[src/rtl/matrix_pkg.sv]
// Shared types for the 16x16 bicolour LED matrix scanner: plane layout and scan FSM states.
package matrix_pkg;
    localparam int MATRIX_N = 16;

    typedef logic [MATRIX_N-1:0][MATRIX_N-1:0] plane_t;
    typedef enum logic [1:0] {SNAP, BLANK, DRIVE} scan_state_t;

    function automatic logic [MATRIX_N-1:0] row_sel_n(input logic [3:0] row);
        return ~(16'h1 << row);
    endfunction
endpackage

[src/rtl/scan_timer.sv]
// Loadable down-counter shared by the BLANK and DRIVE phases of the matrix scanner.
module scan_timer #(
    parameter int W = 4
) (
    input  logic         clk,
    input  logic         reset,
    input  logic         load,
    input  logic [W-1:0] load_val,
    output logic [W-1:0] cnt,
    output logic         done
);
    always_ff @(posedge clk) begin
        if (reset)
            cnt <= '0;
        else if (load)
            cnt <= load_val;
        else if (cnt != '0)
            cnt <= cnt - 1'b1;
    end

    // A phase loaded with N lasts N cycles; done marks the final one.
    assign done = (cnt == W'(1));
endmodule

[src/rtl/led_matrix_scanner.sv]
// Row-scanned driver for a 16x16 bicolour LED matrix with per-frame snapshot of both planes.
// Optional LED_MATRIX_DIM_EN adds a 3-bit brightness input that limits column duty within DRIVE.
module led_matrix_scanner
    import matrix_pkg::*;
#(
    parameter int DWELL_CYCLES = 4096,
    parameter int BLANK_CYCLES = 64
) (
    input  logic                             clk,
    input  logic                             reset,
    input  logic [MATRIX_N-1:0][MATRIX_N-1:0] RedPixels,
    input  logic [MATRIX_N-1:0][MATRIX_N-1:0] GrnPixels,
`ifdef LED_MATRIX_DIM_EN
    input  logic [2:0]                       brightness,
`endif
    output logic [MATRIX_N-1:0]              row_n,
    output logic [MATRIX_N-1:0]              red_col,
    output logic [MATRIX_N-1:0]              grn_col,
    output logic                             frame_done
);
    localparam int MAXC = (DWELL_CYCLES > BLANK_CYCLES) ? DWELL_CYCLES : BLANK_CYCLES;
    localparam int PW   = $clog2(MAXC + 1);

    scan_state_t   state;
    logic [3:0]    row;
    plane_t        shadow_red;
    plane_t        shadow_grn;
    logic [PW-1:0] cnt;
    logic          tdone;
    logic          tload;
    logic [PW-1:0] tval;
    logic [PW-1:0] nxt_phase;
    logic [2:0]    bright;

    function automatic logic duty_on(input logic [PW-1:0] phase, input logic [2:0] b);
        logic [31:0] lim;
        lim = ((32'(b) + 32'd1) * 32'(DWELL_CYCLES)) >> 3;
        return 32'(phase) < lim;
    endfunction

    assign tload = (state == SNAP) || tdone;
    assign tval  = (state == BLANK) ? PW'(DWELL_CYCLES) : PW'(BLANK_CYCLES);
    // Phase index of the DRIVE cycle that follows the current one.
    assign nxt_phase = PW'(DWELL_CYCLES) - cnt + PW'(1);

    scan_timer #(.W(PW)) u_timer (
        .clk      (clk),
        .reset    (reset),
        .load     (tload),
        .load_val (tval),
        .cnt      (cnt),
        .done     (tdone)
    );

`ifdef LED_MATRIX_DIM_EN
    always_ff @(posedge clk) begin
        if (reset)
            bright <= 3'd7;
        else if (state == SNAP)
            bright <= brightness;
    end
`else
    assign bright = 3'd7;
`endif

    always_ff @(posedge clk) begin
        if (reset) begin
            state      <= SNAP;
            row        <= '0;
            row_n      <= '1;
            red_col    <= '0;
            grn_col    <= '0;
            frame_done <= 1'b0;
            shadow_red <= '0;
            shadow_grn <= '0;
        end else begin
            frame_done <= 1'b0;
            unique case (state)
                SNAP: begin
                    shadow_red <= RedPixels;
                    shadow_grn <= GrnPixels;
                    row        <= '0;
                    state      <= BLANK;
                end
                BLANK: begin
                    if (tdone) begin
                        state   <= DRIVE;
                        row_n   <= row_sel_n(row);
                        red_col <= duty_on(PW'(0), bright) ? shadow_red[row] : '0;
                        grn_col <= duty_on(PW'(0), bright) ? shadow_grn[row] : '0;
                    end
                end
                DRIVE: begin
                    if (tdone) begin
                        row_n   <= '1;
                        red_col <= '0;
                        grn_col <= '0;
                        if (row == 4'd15) begin
                            state      <= SNAP;
                            frame_done <= 1'b1;
                        end else begin
                            row   <= row + 1'b1;
                            state <= BLANK;
                        end
                    end else begin
                        red_col <= duty_on(nxt_phase, bright) ? shadow_red[row] : '0;
                        grn_col <= duty_on(nxt_phase, bright) ? shadow_grn[row] : '0;
                    end
                end
                default: state <= SNAP;
            endcase
        end
    end
endmodule

[config.mk]
export PLATFORM = asap7
export DESIGN_NAME = led_matrix_scanner
export DESIGN_NICKNAME = d
export VERILOG_FILES = /design/src/rtl/matrix_pkg.sv /design/src/rtl/scan_timer.sv /design/src/rtl/led_matrix_scanner.sv
export SDC_FILE = /design/constraint.sdc
export NUM_CORES = 1
export LEC_CHECK = 0
export ABC_AREA = 1
export BUFFER_PORTS_ARGS = -buffer_cell BUFx4_ASAP7_75t_R
export CAP_MARGIN = 10
export CORE_AREA = 0.5 0.5 36.8 37
export CORNER = BC
export DETAILED_ROUTE_END_ITERATION = 7
export DIE_AREA = 0 0 37.3 37.5
export SLEW_MARGIN = 20
export SYNTH_ARGS = -nofsm -noshare
export SYNTH_HDL_FRONTEND = slang
export SYNTH_SLANG_ARGS = --single-unit
[constraint.sdc]
# times in ps, capacitances in fF
create_clock -name clk -period 210 [get_ports clk]
set_clock_uncertainty 10 [all_clocks]
set_input_delay 42 -clock clk [delete_from_list [all_inputs] [get_ports clk]]
set_output_delay 42 -clock clk [all_outputs]
set_load 3 [all_outputs]
[asap7_excerpts/config.mk]
# Excerpt of asap7/config.mk
# The design's config.mk overrides what is set with ?=.
export DONT_USE_CELLS          = *x1p*_ASAP7* *xp*_ASAP7*
export DONT_USE_CELLS          += SDF* ICG*
export IO_PLACER_H             ?= M4
export IO_PLACER_V             ?= M5
export MIN_ROUTING_LAYER       ?= M2
export MIN_CLK_ROUTING_LAYER   ?= M4
export MAX_ROUTING_LAYER       ?= M7
[asap7_excerpts/tech.lef]
# Excerpt of asap7/lef/asap7_tech_1x_201209.lef
LAYER M2
  TYPE ROUTING ;
  DIRECTION HORIZONTAL ;
  WIDTH 0.018 ;
  PITCH 0.045 0.036 ;
END M2
LAYER M3
  TYPE ROUTING ;
  DIRECTION VERTICAL ;
  PITCH 0.036 ;
  WIDTH 0.018 ;
END M3
LAYER M4
  TYPE ROUTING ;
  DIRECTION HORIZONTAL ;
  PITCH 0.048 ;
  WIDTH 0.024 ;
END M4
LAYER M5
  TYPE ROUTING ;
  DIRECTION VERTICAL ;
  PITCH 0.048 ;
  WIDTH 0.024 ;
END M5
LAYER M6
  TYPE ROUTING ;
  DIRECTION HORIZONTAL ;
  PITCH 0.064 ;
  WIDTH 0.032 ;
END M6
LAYER M7
  TYPE ROUTING ;
  DIRECTION VERTICAL ;
  PITCH 0.064 ;
  WIDTH 0.032 ;
  TYPE ROUTING ;
  DIRECTION VERTICAL ;
END M7
# Excerpt of asap7/lef/asap7sc7p5t_28_R_1x_220121a.lef
SITE asap7sc7p5t
  CLASS CORE ;
  SIZE 0.054 BY 0.270 ;
END asap7sc7p5t
[asap7_excerpts/setRC.tcl]
# Excerpt of asap7/setRC.tcl
# Resistance in kohm and capacitance in fF, per um of wire. Final timing uses extracted values instead.
set_layer_rc -layer M2 -resistance 4.62311E-02 -capacitance 1.84542E-01
set_layer_rc -layer M3 -resistance 3.63251E-02 -capacitance 1.53955E-01
set_layer_rc -layer M4 -resistance 2.03083E-02 -capacitance 1.89434E-01
set_layer_rc -layer M5 -resistance 1.93005E-02 -capacitance 1.71593E-01
set_layer_rc -layer M6 -resistance 1.18619E-02 -capacitance 1.76146E-01
set_layer_rc -layer M7 -resistance 1.25311E-02 -capacitance 1.47030E-01
set_wire_rc -signal -resistance 3.23151E-02 -capacitance 1.73323E-01
set_wire_rc -clock -resistance 5.13971E-02 -capacitance 1.44549E-01
[asap7_excerpts/cells.lib]
/* Parts of the Liberty data used for synthesis and timing (excerpt, values as in the source). It
   holds, for a selection of cell families, the type with the most total area after synthesis of the
   first run. Some cells of the worst setup path after layout of the first run are included. Some of
   that path's arcs have their delay table, with only the index points near the path's slews and
   loads. Where several tables fit an arc's edges, the slowest sets its delay; tables that set no
   delay on this path are left out. Further tables are examples, with their first few index points
   only. Units and nominal conditions, the same in each file, are given once. Everything else is
   left out. */
/* asap7/lib/NLDM/asap7sc7p5t_AO_RVT_FF_nldm_211120.lib.gz */
library (asap7sc7p5t_AO_RVT_FF_nldm_211120) {
  delay_model : table_lookup;
  capacitive_load_unit (1,ff);
  leakage_power_unit : "1pW";
  time_unit : "1ps";
  voltage_unit : "1V";
  input_threshold_pct_fall : 50;
  input_threshold_pct_rise : 50;
  nom_temperature : 0;
  nom_voltage : 0.77;
  output_threshold_pct_fall : 50;
  output_threshold_pct_rise : 50;
  slew_lower_threshold_pct_fall : 10;
  slew_lower_threshold_pct_rise : 10;
  slew_upper_threshold_pct_fall : 90;
  slew_upper_threshold_pct_rise : 90;
  operating_conditions (PVT_0P77V_0C) {
    process : 1;
    temperature : 0;
    voltage : 0.77;
  }
  lu_table_template (delay_template_7x7_x1) {
    variable_1 : input_net_transition;
    variable_2 : total_output_net_capacitance;
  }
  cell (AOI21x1_ASAP7_75t_R) {
    area : 0.11664;
    pin (Y) {
      direction : output;
      function : "(!A1 * !B) + (!A2 * !B)";
      max_capacitance : 23.04;
      timing () {
        related_pin : "A1";
        timing_sense : negative_unate;
        timing_type : combinational;
        cell_rise (delay_template_7x7_x1) {
          index_1 ("10, 20, 40");
          index_2 ("1.44, 2.88");
          values ( \
            "10.0689, 13.8955", \
            "11.8893, 16.1288", \
            "14.5985, 19.5889" \
          );
        }
      }
      timing () {
        related_pin : "A2";
        timing_sense : negative_unate;
        timing_type : combinational;
        cell_rise (delay_template_7x7_x1) {
          index_1 ("5, 10, 20");
          index_2 ("0.36, 0.72");
          values ( \
            "6.61904, 7.57595", \
            "7.76555, 8.77546", \
            "9.39493, 10.5845" \
          );
        }
      }
    }
    pin (A1) {
      direction : input;
      capacitance : 1.23979;
    }
    pin (A2) {
      direction : input;
      capacitance : 1.08977;
    }
    pin (B) {
      direction : input;
      capacitance : 1.24162;
    }
  }
}
/* asap7/lib/NLDM/asap7sc7p5t_INVBUF_RVT_FF_nldm_220122.lib.gz */
library (asap7sc7p5t_INVBUF_RVT_FF_nldm_211120) {
  lu_table_template (delay_template_7x7_x1) {
    variable_1 : input_net_transition;
    variable_2 : total_output_net_capacitance;
  }
  cell (BUFx12f_ASAP7_75t_R) {
    area : 0.26244;
    pin (Y) {
      direction : output;
      function : "A";
      max_capacitance : 368.64;
      timing () {
        related_pin : "A";
        timing_sense : positive_unate;
        timing_type : combinational;
        cell_fall (delay_template_7x7_x1) {
          index_1 ("10, 20, 40");
          index_2 ("11.52, 23.04");
          values ( \
            "15.603, 18.5397", \
            "18.6264, 21.5805", \
            "23.0763, 26.1282" \
          );
        }
      }
    }
    pin (A) {
      direction : input;
      capacitance : 2.60175;
    }
  }
}
/* asap7/lib/NLDM/asap7sc7p5t_OA_RVT_FF_nldm_211120.lib.gz */
library (asap7sc7p5t_OA_RVT_FF_nldm_211120) {
  lu_table_template (delay_template_7x7_x1) {
    variable_1 : input_net_transition;
    variable_2 : total_output_net_capacitance;
  }
  cell (OA211x2_ASAP7_75t_R) {
    area : 0.11664;
    leakage_power () {
      value : 109.87;
    }
    pin (Y) {
      direction : output;
      function : "(A1 * B * C) + (A2 * B * C)";
      max_capacitance : 92.16;
    }
    pin (A1) {
      direction : input;
      capacitance : 0.541166;
    }
    pin (A2) {
      direction : input;
      capacitance : 0.570419;
    }
    pin (B) {
      direction : input;
      capacitance : 0.437017;
    }
    pin (C) {
      direction : input;
      capacitance : 0.447261;
    }
  }
  cell (OAI21x1_ASAP7_75t_R) {
    area : 0.11664;
    pin (Y) {
      direction : output;
      function : "(!A1 * !A2) + (!B)";
      max_capacitance : 46.08;
      timing () {
        related_pin : "B";
        timing_sense : negative_unate;
        timing_type : combinational;
        when : "(!A1 * A2)";
        cell_fall (delay_template_7x7_x1) {
          index_1 ("10, 20");
          index_2 ("0.72, 1.44");
          values ( \
            "7.78411, 9.36725", \
            "9.66994, 11.7389" \
          );
        }
      }
    }
    pin (A1) {
      direction : input;
      capacitance : 1.23921;
    }
    pin (A2) {
      direction : input;
      capacitance : 1.07892;
    }
    pin (B) {
      direction : input;
      capacitance : 1.37889;
    }
  }
}
/* asap7/lib/NLDM/asap7sc7p5t_SIMPLE_RVT_FF_nldm_211120.lib.gz */
library (asap7sc7p5t_SIMPLE_RVT_FF_nldm_250407) {
  lu_table_template (delay_template_7x7) {
    variable_1 : input_net_transition;
    variable_2 : total_output_net_capacitance;
  }
  cell (NAND2x1_ASAP7_75t_R) {
    area : 0.08748;
    cell_leakage_power : 73.0228;
    leakage_power () {
      value : 73.0228;
    }
    pin (Y) {
      direction : output;
      function : "(!A) + (!B)";
      max_capacitance : 46.08;
      timing () {
        related_pin : "B";
        timing_sense : negative_unate;
        timing_type : combinational;
        cell_rise (delay_template_7x7) {
          index_1 ("20, 40, 80");
          index_2 ("0.72, 1.44, 2.88, 5.76");
          values ( \
            "10.0462, 12.84, 17.2648, 25.0184", \
            "13.3297, 16.99, 22.7989, 31.8865", \
            "18.2496, 23.0692, 30.6842, 42.7136" \
          );
        }
      }
    }
    pin (A) {
      direction : input;
      capacitance : 1.07898;
    }
    pin (B) {
      direction : input;
      capacitance : 1.08055;
    }
  }
  cell (NOR2x1_ASAP7_75t_R) {
    area : 0.08748;
    pin (Y) {
      direction : output;
      function : "(!A * !B)";
      max_capacitance : 46.08;
      timing () {
        related_pin : "A";
        timing_sense : negative_unate;
        timing_type : combinational;
        cell_rise (delay_template_7x7) {
          index_1 ("10, 20");
          index_2 ("0.72, 1.44, 2.88");
          values ( \
            "8.09743, 10.0696, 13.8263", \
            "9.68593, 12.0373, 16.2116" \
          );
        }
      }
    }
    pin (A) {
      direction : input;
      capacitance : 1.08944;
    }
    pin (B) {
      direction : input;
      capacitance : 1.10419;
    }
  }
}
/* asap7/lib/NLDM/asap7sc7p5t_SEQ_RVT_FF_nldm_220123.lib */
library (asap7sc7p5t_SEQ_RVT_FF_nldm_220123) {
  lu_table_template (delay_template_7x7) {
    variable_1 : input_net_transition;
    variable_2 : total_output_net_capacitance;
  }
  power_lut_template (passive_power_template_7x1) {
    variable_1 : input_transition_time;
  }
  cell (DFFHQNx1_ASAP7_75t_R) {
    area : 0.2916;
    leakage_power () {
      value : 150.698;
    }
    pin (QN) {
      direction : output;
      function : "IQN";
      max_capacitance : 46.08;
    }
    pin (CLK) {
      direction : input;
      capacitance : 0.52201;
      internal_power () {
        when : "(!D * !QN)";
        fall_power (passive_power_template_7x1) {
          index_1 ("5, 10");
          values ( \
            "0.729938, 0.724046" \
          );
        }
      }
    }
    pin (D) {
      direction : input;
      capacitance : 0.62135;
    }
    ff (IQN,IQNN) {
      clocked_on : "CLK";
      next_state : "!D";
    }
  }
  cell (DFFHQNx3_ASAP7_75t_R) {
    area : 0.32076;
    pin (QN) {
      direction : output;
      function : "IQN";
      max_capacitance : 92.16;
      timing () {
        related_pin : "CLK";
        timing_sense : non_unate;
        timing_type : rising_edge;
        cell_fall (delay_template_7x7) {
          index_1 ("10, 20");
          index_2 ("2.88, 5.76");
          values ( \
            "50.7415, 56.0784", \
            "53.4892, 58.8273" \
          );
        }
      }
    }
    pin (CLK) {
      direction : input;
      capacitance : 0.522174;
    }
    pin (D) {
      direction : input;
      capacitance : 0.621641;
    }
    ff (IQN,IQNN) {
      clocked_on : "CLK";
      next_state : "!D";
    }
  }
}
* After elaboration in Yosys (flattened, before gate mapping)
Index checks and enable logic that the tools add are counted.
** Word-level totals
- Input port bits :: 514
- Word-level logic and storage cells :: 93
- Bits in registers :: 580
** Operators by class
- Reductions and logical operators :: 11
- Muxes and demuxes :: 26
- Add/subtract/negate cells :: 4
- Bitwise gates (word level) :: 3
- Equal/unequal tests :: 7
- Shift operators :: 1
- Magnitude comparators :: 2
** Operators with widths (count)
- 2-to-1 mux 16 bit :: 10
- binary-select mux 16 bit (select 4 bit) :: 2
- case mux 16 bit (2 select lines) :: 3
- 2-to-1 mux 13 bit :: 3
- NOT 16 bit :: 1
- << shifter 1 x 4 -> 16 bit (first input constant) :: 1
- adder 13 x 1 -> 13 bit (second input constant) :: 1
- equality test 13 x 1 -> 1 bit (second input constant) :: 1
- < comparator 13 bit (second input constant) :: 1
- nonzero test 13 bit :: 1
- subtractor 13 x 1 -> 13 bit (second input constant) :: 1
- subtractor 13 bit (first input constant) :: 1
- 2-to-1 mux 4 bit :: 2
- case mux 4 bit (2 select lines) :: 1
- inequality test 2 bit (second input constant) :: 3
- case mux 2 bit (3 select lines) :: 1
- AND reduction 3 bit :: 2
- nonzero test 2 bit :: 3
- < comparator 4 x 5 -> 1 bit (second input constant) :: 1
- adder 4 x 1 -> 4 bit (second input constant) :: 1
- equality test 4 bit (second input constant) :: 1
- 2-to-1 mux 2 bit :: 2
- AND reduction 2 bit :: 2
- OR reduction 3 bit :: 1
- other kinds (6) :: 8

* Longest topological paths before layout
Gate-level depths: netlist of the first run.
- Depth in word-level cells :: 6
- Mapped depth :: 11
- Gate-level depth less buffers :: 8

* Hierarchy
A second synthesis of the first run with hierarchy kept.
** Second synthesis, totals
- Cells, all modules :: 3273
- Area, all modules :: 434.790 µm²
** Modules (own cells, without submodules)
- led_matrix_scanner :: sequential area each 165.337 µm², times used 1, cells each 3147, area an instance 419.817 µm²
- scan_timer :: sequential area each 3.791 µm², times used 1, cells each 126, area an instance 14.974 µm²

* Worst setup path before layout of the first run
No wires, ideal clock.
- Path kind :: reg2reg
- Start point :: register u_timer.cnt[12]
- End point :: register row_n[10]
- Cell stages (with the launch flop) :: 9
- Clock period less this slack :: 202.6 ps
- Arrival time :: 180.3 ps
- Setup time :: 12.3 ps
- Path slack :: 7.4 ps
- Data required time :: 187.7 ps
- Buffers on the path :: 1
- Cells stage by stage :: DFFHQNx1 > INVx1 > NOR2x1 > AND4x2 > NAND2x2 > INVx5 > BUFx12f > NAND2x2 > NAND3x2
** On the way
- Cells in the longest elaborated chain, start to end :: 3
- Elaborated cells between the ends (all ways) :: 4
- Those cells by class :: 3 x eq/ne; 1 x reduce/logical
** Ends and longest elaborated chain
- start, declared :: line scan_timer.sv:9 : output logic [W-1:0] cnt,
- start signal, assigned :: line scan_timer.sv:16 : cnt <= load_val;
- start signal, assigned :: line scan_timer.sv:18 : cnt <= cnt - 1'b1;
- equality test 13 x 1 -> 1 bit * :: line scan_timer.sv:22 : assign done = (cnt == W'(1));
- inequality test 2 bit (no line)
- AND reduction 3 bit (no line) *
- end signal, assigned :: line led_matrix_scanner.sv:88 : row_n <= row_sel_n(row);
- end, declared :: line led_matrix_scanner.sv:16 : output logic [MATRIX_N-1:0] row_n,
Every way passes the cells marked *; elsewhere a longest branch is shown, timed or not.
A chain may end at the register's enable or synchronous reset.

* Worst setup path after layout of the first run
- Start point :: register row[0]
- End point :: register red_col[9]
** On the way
- Cells in the longest elaborated chain, start to end :: 5
- Elaborated cells between the ends (all ways) :: 6
- Those cells by class :: 6 x mux
** Ends and longest elaborated chain
- start, declared :: line led_matrix_scanner.sv:25 : logic [3:0] row;
- start signal, assigned :: line led_matrix_scanner.sv:102 : row <= row + 1'b1;
- binary-select mux 16 bit (select 4 bit) * :: line led_matrix_scanner.sv:89, led_matrix_scanner.sv:106
- 2-to-1 mux 16 bit (implied by the code) * :: line led_matrix_scanner.sv:89, led_matrix_scanner.sv:106
- 2-to-1 mux 16 bit :: line led_matrix_scanner.sv:106 : red_col <= duty_on(nxt_phase, bright) ? shadow_red[row] : '0;
- 2-to-1 mux 16 bit :: line led_matrix_scanner.sv:94 : if (tdone) begin
- case mux 16 bit (2 select lines) * :: line led_matrix_scanner.sv:78 : unique case (state)
- end signal, assigned :: line led_matrix_scanner.sv:89 : red_col <= duty_on(PW'(0), bright) ? shadow_red[row] : '0;
- end signal, assigned :: line led_matrix_scanner.sv:106
- end, declared :: line led_matrix_scanner.sv:17 : output logic [MATRIX_N-1:0] red_col,
Every way passes the cells marked *; elsewhere a longest branch is shown, timed or not. The select of a mux whose other input is x is not followed.

* The excerpt's cells in the synthesized netlist of the first run
** Cells by type
- DFFHQNx1 :: count 580, area 169.128 µm²
- OA211x2 :: count 516, area 60.186 µm²
- NAND2x1 :: count 612, area 53.538 µm²
- NOR2x1 :: count 530, area 46.364 µm²
- OAI21x1 :: count 358, area 41.757 µm²
- AOI21x1 :: count 168, area 19.596 µm²
- BUFx12f :: count 2, area 0.525 µm²
- other types (28) :: count 455, area 40.343 µm²
- all cells :: count 3221, area 431.437 µm²

* Cell delays on the worst setup path of the routed design of the first run
With extracted wires. A load is pins plus wire; the timer also models wire resistance, so a delay can differ from the table's value at that load.
** Launch
- Path kind :: reg2reg
- Launch clock arrival :: 74.9 ps
** Arc by arc
- DFFHQNx3 :: arc CLK to QN, edges rise to fall, wire delay to the input 0.0 ps, input slew 18.4 ps, load 4.01 fF, arc delay 55.0 ps
- BUFx12f :: arc A to Y, edges fall to fall, wire delay to the input 0.3 ps, input slew 24.2 ps, load 19.46 fF, arc delay 20.9 ps
- BUFx12f :: arc A to Y, edges fall to fall, wire delay to the input 1.7 ps, input slew 15.6 ps, load 18.03 fF, arc delay 15.3 ps
- BUFx12f :: arc A to Y, edges fall to fall, wire delay to the input 11.6 ps, input slew 38.3 ps, load 11.94 fF, arc delay 21.6 ps
- NOR2x1 :: arc A to Y, edges fall to rise, wire delay to the input 3.5 ps, input slew 15.6 ps, load 1.29 fF, arc delay 10.7 ps
- OAI21x1 :: arc A1 to Y, edges rise to fall, wire delay to the input 0.1 ps, input slew 14.9 ps, load 3.25 fF, arc delay 12.4 ps
- AOI21x1 :: arc A1 to Y, edges fall to rise, wire delay to the input 1.1 ps, input slew 20.3 ps, load 2.74 fF, arc delay 15.5 ps
- OAI21x1 :: arc A1 to Y, edges rise to fall, wire delay to the input 0.7 ps, input slew 25.5 ps, load 2.34 fF, arc delay 12.1 ps
- NAND2x1 :: arc B to Y, edges fall to rise, wire delay to the input 0.6 ps, input slew 32.1 ps, load 1.56 fF, arc delay 15.7 ps
- OAI21x1 :: arc B to Y, edges rise to fall, wire delay to the input 0.2 ps, input slew 18.0 ps, load 1.28 fF, arc delay 10.8 ps
- AOI21x1 :: arc A2 to Y, edges fall to rise, wire delay to the input 0.1 ps, input slew 12.8 ps, load 0.69 fF, arc delay 9.2 ps
** End of the path
- Arrival time :: 294.1 ps
- Data required time :: 261.5 ps
- Path slack :: -32.6 ps

==> results.rst, run 1 <==
.. list-table::
   :header-rows: 1

   * - Metric
     - Value
   * - Internal power summed over all cells
     - 12.00 mW
   * - Required @ worst endpoint
     - 262 ps
   * - Min Clock Period, post-route
     - 242.6 ps
   * - Core Region
     - 1321 sq um
   * - Maximum clock insertion buffer count
     - 3
   * - Headroom to the max-slew limit
     - 41.64%
   * - Area of the multi-input gates
     - 239.5 sq um
   * - Portion of total power attributed to combinational logic
     - 43.1%
   * - Highest-count cells in the layout ignoring fill and taps
     - BUFx2_ASAP7_75t_R (1269), DFFHQNx1_ASAP7_75t_R (575), BUFx4_ASAP7_75t_R (565), NAND2x1_ASAP7_75t_R (547), OA211x2_ASAP7_75t_R (516)
   * - Switching power summed over all nets
     - slightly above 6 mW
   * - Critical-path top delay cell
     - DFFHQNx3_ASAP7_75t_R
   * - Violations in the final reports
     - setup timing
   * - Pre-antenna DRT Iters
     - 4
   * - Total Die Area
     - 1399 sq um
   * - Smallest setup slack after layout
     - -32.56 ps
   * - Proportion of layout cells with a drive suffix above 1
     - between 50% and 60%
   * - Clock transition at the register clock pins on the worst setup and hold paths after CTS
     - 18 ps
   * - Register bit total from synthesis
     - 580
   * - Number of inserted filler cells in the final layout
     - 6004
   * - Global route overflow
     - 0
   * - Clock tree from TritonCTS
     - done
   * - Slew Limit Fails
     - 0
   * - Critical path capture point type
     - register
   * - Half-perimeter wire length after placement
     - between 9 and 10 mm
   * - Aggregate global-route resource usage
     - 11.32%
   * - Placed instance area
     - 502.3 sq um
   * - Synthesis-to-finish area growth
     - 48.31%
   * - Startpoint of the lowest-slack hold path
     - reset
   * - RSZ-0062 raised after global routing
     - yes
   * - Post-Synthesis Cell Area
     - ~430 sq um
   * - Power share of the clock group
     - 19.4%
   * - Origin of the critical flop-to-flop path
     - row[0]
   * - Antenna-violating nets left
     - 0
   * - Outcome
     - finished, violations left
   * - Cell variety after synth
     - 35
   * - Highest cell delay on the worst timing path
     - 55 ps
   * - Slew at the pin with the worst max-slew slack
     - 186.7 ps
   * - IR Drop Worst-Case VDD
     - 12.74 mV
   * - Placed cells
     - 4060
   * - Final non-filler cell total
     - around 5500
   * - Final Hold Vio Count
     - 0
   * - Top fanout value on the critical path
     - 9
   * - Proportion of total power due to net switching
     - 33.87%
   * - Hold WC Path Type
     - in2reg
   * - Final core utilization
     - 48.45%
   * - Worst-Skew Late Latency
     - roughly 76 ps
   * - Largest net degree at the start of global routing
     - 83
   * - Via-per-instance ratio
     - 6.971
   * - Per-cell routed wire length
     - ~2.6 um
   * - Number of nets in the finished design
     - 5646
   * - Maximum Capacitance Violations
     - 0
   * - Top cell type's share of synthesized area
     - between 30% and 40%
   * - Worst setup path category
     - reg2reg
   * - Number of instances in the synthesized netlist
     - 3221
   * - Net count after synthesis
     - 3735
   * - Largest cells by area after synthesis
     - DFFHQNx1_ASAP7_75t_R (39%), OA211x2_ASAP7_75t_R (14%), NAND2x1_ASAP7_75t_R (12%)
   * - Period Utilization, post-route
     - 115.5%
   * - Average cell area after synthesis
     - between 0.1 and 0.15 sq um
   * - Origin of the worst setup path
     - row[0]
   * - CTS H-tree lvls
     - 2
   * - Clock root buffer
     - BUFx8_ASAP7_75t_R
   * - Ports placed on the boundary
     - 563
   * - Initial Util
     - 32.67%
   * - Final Power
     - 18.14 mW
   * - Final Setup Violations
     - 182
   * - Reg area
     - 169.2 sq um
   * - Global-route wire length before repair
     - 19.40 mm
   * - Power density over cell area
     - approximately 28000 nW/um^2
   * - Number of cell rows
     - 135
   * - Detailed-route via count
     - 38310
   * - Sum of negative setup slack
     - -1585 ps
   * - Proportion of synthesized chip area in sequential cells
     - between 30% and 40%
   * - CP startpoint kind
     - register
   * - Commonest non-fill, non-tap cell in the layout
     - BUFx2_ASAP7_75t_R
   * - Number of clock buffers inserted by TritonCTS
     - 34
   * - Layout Cell Area excl Fill
     - 639.8 sq um
   * - List of cells traversed by the critical path
     - BUFx12f, BUFx12f, BUFx12f, NOR2x1, OAI21x1, AOI21x1, OAI21x1, NAND2x1, OAI21x1, AOI21x1
   * - Leakage component of the power
     - 432.9 nW
   * - Via count of the first global-routing pass
     - ~32000
   * - Detailed Route Iter0 Violations
     - 848
   * - Buffers on Ports
     - 562
   * - Post-synthesis cell type with the largest combined area
     - DFFHQNx1_ASAP7_75t_R
   * - Yosys warning total
     - 1
   * - WP data arrival
     - 294 ps
   * - Ant diodes
     - 0
   * - Vertical die dimension
     - 37.50 um
   * - Sequential power share
     - 37.6%
   * - Residual DRC
     - 0
   * - Floorplan die width
     - 37.30 um
   * - Count of clock tree sinks
     - slightly below 600
   * - Highest Clock Rate
     - 4123 MHz
   * - Final estimated routing congestion in global placement
     - 0.5787
   * - Overall routed net length
     - 14.48 mm
-- area by class of cell --
type,instances,share of cell area [%]
Tap cell,338,1.540
Timing Repair Buffer,2172,31.61
Sequential cell,580,26.45
Multi-Input combinational cell,2269,37.43
Timing Repair inverter,4,0.07292
Clock inverter,12,0.1960
Clock buffer,49,2.124
Inverter,71,0.5765
-- power groups by stage --
stage | Sequential, mW | Clock, mW | Combinational (mW)
floorplan | 6.74 | 0 | 4.66
global placement | 6.90 | 0 | 5.73
detailed placement | 6.88 | 0 | 5.74
CTS | 6.77 | 3.53 | 6.38
global route | 6.86 | 3.65 | 8.10
finish | 6.81 | 3.52 | 7.81
-- synthesized netlist by cell type --
master                  n
BUFx4_ASAP7_75t_R       3
BUFx5_ASAP7_75t_R       8
AND2x4_ASAP7_75t_R      1
AND4x1_ASAP7_75t_R      2
AND4x2_ASAP7_75t_R      1
OR4x1_ASAP7_75t_R      15
NOR2x1_ASAP7_75t_R    530
AO21x1_ASAP7_75t_R      4
BUFx2_ASAP7_75t_R     208
NAND2x1_ASAP7_75t_R   612
INVx2_ASAP7_75t_R       3
NOR2x2_ASAP7_75t_R      6
NAND3x1_ASAP7_75t_R     8
AND2x2_ASAP7_75t_R      3
AOI21x1_ASAP7_75t_R   168
AND3x1_ASAP7_75t_R      7
DFFHQNx1_ASAP7_75t_R  580
OA211x2_ASAP7_75t_R   516
NOR3x1_ASAP7_75t_R      1
XOR2x2_ASAP7_75t_R      3
AOI211x1_ASAP7_75t_R    3
BUFx4f_ASAP7_75t_R     15
INVx1_ASAP7_75t_R      65
AO21x2_ASAP7_75t_R      1
NOR3x2_ASAP7_75t_R      1
XNOR2x2_ASAP7_75t_R     2
BUFx12f_ASAP7_75t_R     2
NAND2x2_ASAP7_75t_R    15
BUFx6f_ASAP7_75t_R     11
OAI21x1_ASAP7_75t_R   358
INVx3_ASAP7_75t_R       1
INVx5_ASAP7_75t_R       2
OA21x2_ASAP7_75t_R      2
NAND3x2_ASAP7_75t_R    10
BUFx3_ASAP7_75t_R      54
-- flip-flops by register name, summed over array words and instances (netlist names) --
name         cells
frame_done       1
grn_col         16
red_col         16
row              4
row_n           16
shadow_grn     256
shadow_red     256
state            2
u_timer.cnt     13
-- kinds of logic (layout without fill, tap and decap cells) --
logic type / count (synthesis) / in the layout / synth area share (%)
buffers and inverters: 372 / 2308 / 6.559
DFF: 580 / 580 / 39.20
and+or+nand+nor: 1212 / 1212 / 25.61
AOI/OAI and AO/OA: 1052 / 1052 / 28.44
xor gates and xnor gates: 5 / 5 / 0.1859
-- repair_timing --
action | 4_1_cts | 5_1_grt
cloned | 8 | 41
hold buffers | 830 | 484
endpoints found under the setup margin | 45 | 303
setup buffers | 8 | 52
hold endpoints to repair | 518 | 283
pin swaps | 43 | 94
resized for setup | 88 | 251
-- path summary, 6_finish.rpt --
path                           to  slack [ps]  cells after the start
hold / removal    u_timer.cnt[11]           5                      3
setup / recovery       red_col[9]         -33                     10
setup reg to reg       red_col[9]         -33                     10
hold reg to reg          row_n[1]          37                      3
-- routing by layer --
layer / GRT usage [%] / part of all wire [%] / routed length [um]
M2: 27.28 / 39 / 5636
M3: 23.58 / 51 / 7388
M4: 2.105 / 7.4 / 1076
M5: 1.881 / 2.6 / 375
M6: 0 / 0.021 / 3
M7: 0 / 0 / 0
-- per-stage QoR --
step	setup WS (ps)	hold slack [ps]
6_report	-32.56	5.265
5_1_grt	-37.16	-3.051
4_1_cts	-21.86	-25.05
3_5_place_dp	-26.58	38.49
3_3_place_gp	-27.47	38.08
2_1_floorplan	7.401	38.40
-- worst max-delay path, delay by kind of cell (launching register included) --
family | cells | cell delay, ps
AND/OR/NAND/NOR | 2 | 26
AO/OA/AOI/OAI | 5 | 60
buffers and inverters | 3 | 58
flip-flops | 1 | 55
Power figures use the tool's default switching activity.
==> run 2: changes to the inputs <==
--- a/config.mk
+++ b/config.mk
@@ -12,6 +12,7 @@
 export CORNER = BC
 export DETAILED_ROUTE_END_ITERATION = 7
 export DIE_AREA = 0 0 37.3 37.5
+export SETUP_SLACK_MARGIN = 20.0
 export SLEW_MARGIN = 20
 export SYNTH_ARGS = -nofsm -noshare
 export SYNTH_HDL_FRONTEND = slang
==> results.rst, run 2 (synthesis gave the netlist of run 1 again) <==
.. list-table::
   :header-rows: 1

   * - Metric
     - Value
   * - Per-cell routed wire length
     - roughly 2.7 um
   * - Area of the multi-input gates
     - 241.1 sq um
   * - Via count of the first global-routing pass
     - 33170
   * - Residual DRC
     - 0
   * - Pre-antenna DRT Iters
     - 4
   * - IR Drop Worst-Case VDD
     - roughly 11 mV
   * - Highest-count cells in the layout ignoring fill and taps
     - BUFx2_ASAP7_75t_R (1174), DFFHQNx1_ASAP7_75t_R (576), NAND2x1_ASAP7_75t_R (528), BUFx4_ASAP7_75t_R (522), OA211x2_ASAP7_75t_R (516)
   * - Reg area
     - about 170 sq um
   * - Global-route wire length before repair
     - 19.75 mm
   * - WP data arrival
     - approximately 300 ps
   * - Slew at the pin with the worst max-slew slack
     - 134.5 ps
   * - Origin of the worst setup path
     - row[0]
   * - Global route overflow
     - 0
   * - Core Region
     - 1321 sq um
   * - Overall routed net length
     - approximately 15 mm
   * - Buffers on Ports
     - 562
   * - Crit Reg-Reg Endpoint
     - red_col[6]
   * - Slew Limit Fails
     - 0
   * - Vertical die dimension
     - 37.50 um
   * - Floorplan die width
     - 37.30 um
   * - Initial Util
     - 32.67%
   * - Largest registers
     - shadow_grn x256, shadow_red x256
   * - Cell repeated most along the worst path
     - OAI21x1_ASAP7_75t_R
   * - Ports placed on the boundary
     - 563
   * - Synthesis-to-finish area growth
     - 49.74%
   * - Worst setup path category
     - reg2reg
   * - Critical-path top delay cell
     - DFFHQNx3_ASAP7_75t_R
   * - Required @ worst endpoint
     - around 260 ps
   * - Highest cell delay on the worst timing path
     - 51 ps
   * - List of cells traversed by the critical path
     - BUFx12f, BUFx6f, INVx8, BUFx12f, BUFx3, NOR2x1, OAI21x1, AOI21x1, OAI21x1, NAND2x1, OAI21x1, AOI21x1
   * - Critical path capture point type
     - register
   * - Total routed wire length on the M2 layer
     - roughly 6.0 mm
   * - Ant diodes
     - 0
   * - Leakage component of the power
     - roughly 450 nW
   * - CP startpoint kind
     - register
   * - Half-perimeter wire length after placement
     - 9.889 mm
   * - Violations in the final reports
     - setup timing
   * - Highest Clock Rate
     - 4019 MHz
   * - Detailed Route Iter0 Violations
     - a little over 600
   * - Min Clock Period, post-route
     - 248.8 ps
   * - Final estimated routing congestion in global placement
     - roughly 0.57
   * - RSZ-0062 raised after global routing
     - yes
   * - Top fanout value on the critical path
     - 6
   * - R2R setup slack
     - -39 ps
   * - Antenna-violating nets left
     - 0
   * - Power density over cell area
     - about 28000 nW/um^2
   * - Count of clock tree sinks
     - 580
   * - Proportion of layout cells with a drive suffix above 1
     - 57.34%
   * - Clock transition at the register clock pins on the worst setup and hold paths after CTS
     - 16 ps
   * - Via-per-instance ratio
     - 7.068
   * - M4 wirelength from detailed routing
     - 1.258 mm
   * - Maximum Capacitance Violations
     - 0
   * - Dpl ws
     - -30.10 ps
   * - Aggregate global-route resource usage
     - 11.44%
   * - Final Hold Vio Count
     - 0
   * - Number of clock buffers inserted by TritonCTS
     - 35
   * - M3 routed wirelength
     - 6.889 mm
   * - Number of cells on the worst reg-to-reg path
     - 12
   * - Clock tree from TritonCTS
     - done
   * - Number of inserted filler cells in the final layout
     - 6049
   * - Smallest setup slack after layout
     - -38.82 ps
   * - Headroom to the max-slew limit
     - between 50% and 60%
   * - Sum of negative setup slack
     - -1227 ps
   * - Hold Path Stages
     - 4
   * - Commonest non-fill, non-tap cell in the layout
     - BUFx2_ASAP7_75t_R
   * - Detailed-route via count
     - 38600
   * - Number of nets in the finished design
     - approximately 5600
   * - Hold WC Path Type
     - in2reg
   * - Largest net degree at the start of global routing
     - 83
   * - Number of cell rows
     - between 100 and 150
   * - Total Die Area
     - 1399 sq um
   * - Startpoint of the lowest-slack hold path
     - RedPixels[249]
   * - Final Setup Violations
     - 63
   * - Clock root buffer
     - BUFx8_ASAP7_75t_R
   * - CTS H-tree lvls
     - 2
   * - Period Utilization, post-route
     - 118.5%
   * - Outcome
     - finished, violations left
   * - Hold Crit Endpoint
     - shadow_red[249]
   * - Worst-Skew Late Latency
     - ~77 ps
   * - Maximum clock insertion buffer count
     - 3
   * - Origin of the critical flop-to-flop path
     - row[0]
run 2: cell count changes in the layout (fill, tap and decap cells not counted), moves of 34 or more:
cell / change
BUFx2_ASAP7_75t_R: -95
BUFx3_ASAP7_75t_R: +51
INVx1_ASAP7_75t_R: -35
BUFx6f_ASAP7_75t_R: +35
INVx2_ASAP7_75t_R: +34
BUFx4_ASAP7_75t_R: -43
run 2: layer usage:
metal | GRT usage [%] | share of wire (%)
M6 | 0 | 0.034
M7 | 0 | 0.021
M5 | 2.260 | 3.1
M2 | 28.56 | 41
M4 | 2.985 | 8.6
M3 | 22.04 | 47
run 2: how the worst max path moves through the flow:
stage                   to  slack [ps]  cells past startpoint
6_report        red_col[6]         -39                     12
5_1_grt         red_col[9]         -45                     12
3_3_place_gp    grn_col[8]         -31                      9
4_1_cts        grn_col[10]         -26                     11
2_1_floorplan    row_n[10]          10                      8
3_5_place_dp    grn_col[3]         -30                     10
run 2: layout make-up:
class,instances,area share (%)
tap,338,1.526
clock buffer,55,2.214
inverter,71,0.6568
timing repair inverter,2,0.04514
multi-input combinational,2269,37.32
timing repair buffer,2140,31.88
sequential,580,26.20
clock inverter,7,0.1557
run 2: critical path: cells and delay by family (launching register included):
family	cells	cell delay, ps
DFF	1	51
AOI/OAI and AO/OA	5	61
buffers and inverters	5	71
and+or+nand+nor	2	28
run 2: power breakdown:
part	switching [mW]	internal (mW)
Clock	1.62	1.94
Combinational	3.51	4.11
Sequential	0.976	5.84
run 2: metrics by stage:
stage / cell area, sq um / instances / hold WS, ps / total power, mW / util (%)
after global placement: 501.6 / 4047 / 38.37 / 12.58 / 37.98
after CTS: 597.8 / 5042 / -23.61 / 16.68 / 45.26
after global routing: 646.0 / 5462 / -1.163 / 18.45 / 48.91
after detailed placement: 501.6 / 4047 / 38.39 / 12.58 / 37.98
after floorplan: 431.7 / 3221 / 38.39 / 11.42 / -
final: 646.0 / 5462 / 4.300 / 17.99 / 48.91
run 2: what timing repair did:
action                     in CTS  in global routing
setup buffers                  76                 47
gates resized for setup       268                261
setup endpoints to repair     181                513
hold endpoints to repair      527                248
hold buffers                  841                330
gates cloned                   16                 43
pin swaps                      90                 95
==> run 3: changes to the inputs <==
--- a/config.mk
+++ b/config.mk
@@ -12,6 +12,7 @@
 export CORNER = BC
 export DETAILED_ROUTE_END_ITERATION = 7
 export DIE_AREA = 0 0 37.3 37.5
+export PLACE_DENSITY = 0.67
 export SETUP_SLACK_MARGIN = 20.0
 export SLEW_MARGIN = 20
 export SYNTH_ARGS = -nofsm -noshare
==> results.rst, run 3 (synthesis gave the netlist of run 1 again) <==
.. list-table::
   :header-rows: 1

   * - Metric
     - Value
   * - Required @ worst endpoint
     - 256 ps
   * - Final estimated routing congestion in global placement
     - 0.5883
   * - Pre-antenna DRT Iters
     - 4
   * - Final Hold Vio Count
     - 0
   * - Outcome
     - finished, violations left
   * - Detailed Route Iter0 Violations
     - ~770
   * - Power density over cell area
     - 28280 nW/um^2
   * - Initial Util
     - 32.67%
   * - Aggregate global-route resource usage
     - 11.34%
   * - Dpl ws
     - -20.51 ps
   * - Number of clock buffers inserted by TritonCTS
     - 34
   * - Largest registers
     - shadow_grn x256, shadow_red x256
   * - Smallest setup slack after layout
     - -27.06 ps
   * - Crit Reg-Reg Endpoint
     - grn_col[11]
   * - Via-per-instance ratio
     - 7.239
   * - Ports placed on the boundary
     - 563
   * - Worst setup path category
     - reg2reg
   * - Number of nets in the finished design
     - around 5500
   * - Top fanout value on the critical path
     - 6
   * - Antenna-violating nets left
     - 0
   * - CP startpoint kind
     - register
   * - Core Region
     - 1321 sq um
   * - Crit path buf inv count
     - 5
   * - Vertical die dimension
     - 37.50 um
   * - Origin of the worst setup path
     - row[0]
   * - Overall routed net length
     - 14.48 mm
   * - Worst hold-check slack
     - about 4.8 ps
   * - Half-perimeter wire length after placement
     - just under 10 mm
   * - Clock root buffer
     - BUFx8_ASAP7_75t_R
   * - Per-cell routed wire length
     - 2.703 um
   * - Cell repeated most along the worst path
     - OAI21x1_ASAP7_75t_R
   * - Highest-count cells in the layout ignoring fill and taps
     - BUFx2_ASAP7_75t_R (1079), DFFHQNx1_ASAP7_75t_R (576), BUFx4_ASAP7_75t_R (522), OA211x2_ASAP7_75t_R (516), NAND2x1_ASAP7_75t_R (515)
   * - Number of cell rows
     - 135
   * - Via count of the first global-routing pass
     - approximately 33000
   * - Hold WC Path Type
     - in2reg
   * - R2R setup slack
     - -27 ps
   * - Category of cells accounting for the largest share of critical-path delay
     - buffers and inverters
   * - Buffers on Ports
     - 562
   * - Min Clock Period, post-route
     - around 240 ps
   * - Largest net degree at the start of global routing
     - 79
   * - Final core utilization
     - 48.53%
   * - Global-route wire length before repair
     - 19.65 mm
   * - Origin of the critical flop-to-flop path
     - row[0]
   * - M4 wirelength from detailed routing
     - ~1.5 mm
   * - Ant diodes
     - 0
   * - Final Setup Violations
     - 38
   * - Highest cell delay on the worst timing path
     - approximately 50 ps
   * - Slew at the pin with the worst max-slew slack
     - around 120 ps
   * - CTS H-tree lvls
     - 2
   * - Critical path capture point type
     - register
   * - Total routed wire length on the M2 layer
     - 5.442 mm
   * - Critical-path top delay cell
     - DFFHQNx3_ASAP7_75t_R
   * - Sum of negative setup slack
     - -810.9 ps
   * - Commonest non-fill, non-tap cell in the layout
     - BUFx2_ASAP7_75t_R
   * - List of cells traversed by the critical path
     - BUFx6f, BUFx6f, INVx8, BUFx12f, BUFx12f, NOR2x1, OAI21x1, AOI21x1, OAI21x1, NAND2x1, OAI21x1, AOI21x1
   * - Global route overflow
     - 0
   * - Maximum Capacitance Violations
     - 0
   * - Headroom to the max-slew limit
     - 63.04%
   * - Critical path depth
     - 12
   * - Detailed-route via count
     - 38780
   * - IR Drop Worst-Case VDD
     - 9.821 mV
   * - Period Utilization, post-route
     - 112.9%
   * - WP data arrival
     - 283 ps
   * - Number of cells on the worst reg-to-reg path
     - 12
   * - M3 routed wirelength
     - between 7 and 8 mm
   * - Floorplan die width
     - 37.30 um
   * - Highest Clock Rate
     - roughly 4200 MHz
   * - Proportion of layout cells with a drive suffix above 1
     - 57.12%
   * - RSZ-0062 raised after global routing
     - yes
   * - Clock tree from TritonCTS
     - done
   * - Leakage component of the power
     - 448.1 nW
   * - Clock transition at the register clock pins on the worst setup and hold paths after CTS
     - 17 ps
   * - Residual DRC
     - 0
   * - Violations in the final reports
     - setup timing
   * - Synthesis-to-finish area growth
     - 48.57%
   * - Maximum clock insertion buffer count
     - 3
   * - Critical path capture point
     - grn_col[11]
   * - Count of clock tree sinks
     - 580
   * - Slew Limit Fails
     - 0
   * - Worst-Skew Late Latency
     - 74 ps
   * - Total Die Area
     - 1399 sq um
-- run 3: cell types whose count changed in the layout (fill, tap and decap cells not counted), sizes merged --
cell	delta
INV	+3
CKINVDC	+1
BUF	-109
-- run 3: layout make-up --
class | count | area [sq um]
fill | 5605 | 679.7
multi-input combinational | 2269 | 242.9
timing repair buffer | 2037 | 199.8
sequential | 580 | 169.2
clock buffer | 49 | 13.06
tap | 338 | 9.856
inverter | 71 | 4.272
clock inverter | 10 | 1.473
timing repair inverter | 3 | 0.3499
-- run 3: power by group --
group          internal (mW)  total [mW]  switching [mW]
Combinational           4.28        7.87            3.59
Sequential              5.84        6.86            1.03
Clock                   1.78        3.40            1.62
Total                   11.9        18.1            6.24
-- run 3: repair_timing --
item	in CTS	in global routing
setup buffers	80	29
pin swaps	99	138
gates resized for setup	313	243
endpoints found under the hold margin	527	152
hold buffers	843	231
setup endpoints to repair	262	612
gates cloned	28	45
-- run 3: layer usage --
layer / global-route usage [%] / part of all wire, % / vias up
M1: - / - / 14490
M2: 27.60 / 38 / 21090
M3: 22.51 / 49 / 2711
M4: 2.796 / 10 / 485
M5: 2.366 / 3.4 / 2
M6: 0 / 0 / 0
M7: 0 / 0 / -
-- run 3: worst reg2reg max path, delay by kind of cell (launching register included) --
family | cells | stage delay, ps
simple gates | 2 | 26
flops | 1 | 50
compound gates | 5 | 57
buf+inv | 5 | 80
-- run 3: worst min-delay path by stage --
stage	slack (ps)	end	from	cells past startpoint
after CTS	-22	shadow_grn[128]	GrnPixels[128]	2
final	5	shadow_red[12]	RedPixels[12]	4
after global placement	39	red_col[15]	red_col[15]	3
after floorplan	38	u_timer.cnt[11]	u_timer.cnt[11]	3
after global routing	-2	shadow_red[12]	RedPixels[12]	4
after detailed placement	38	row_n[2]	row_n[2]	3
-- run 3: metrics by stage --
step	instance area, sq um	power [mW]	instances
after floorplan	431.7	11.42	3221
after global placement	501.5	12.57	4042
after detailed placement	501.5	12.58	4042
after CTS	602.3	17.00	5052
after global routing	641.0	18.56	5357
final	641.0	18.13	5357
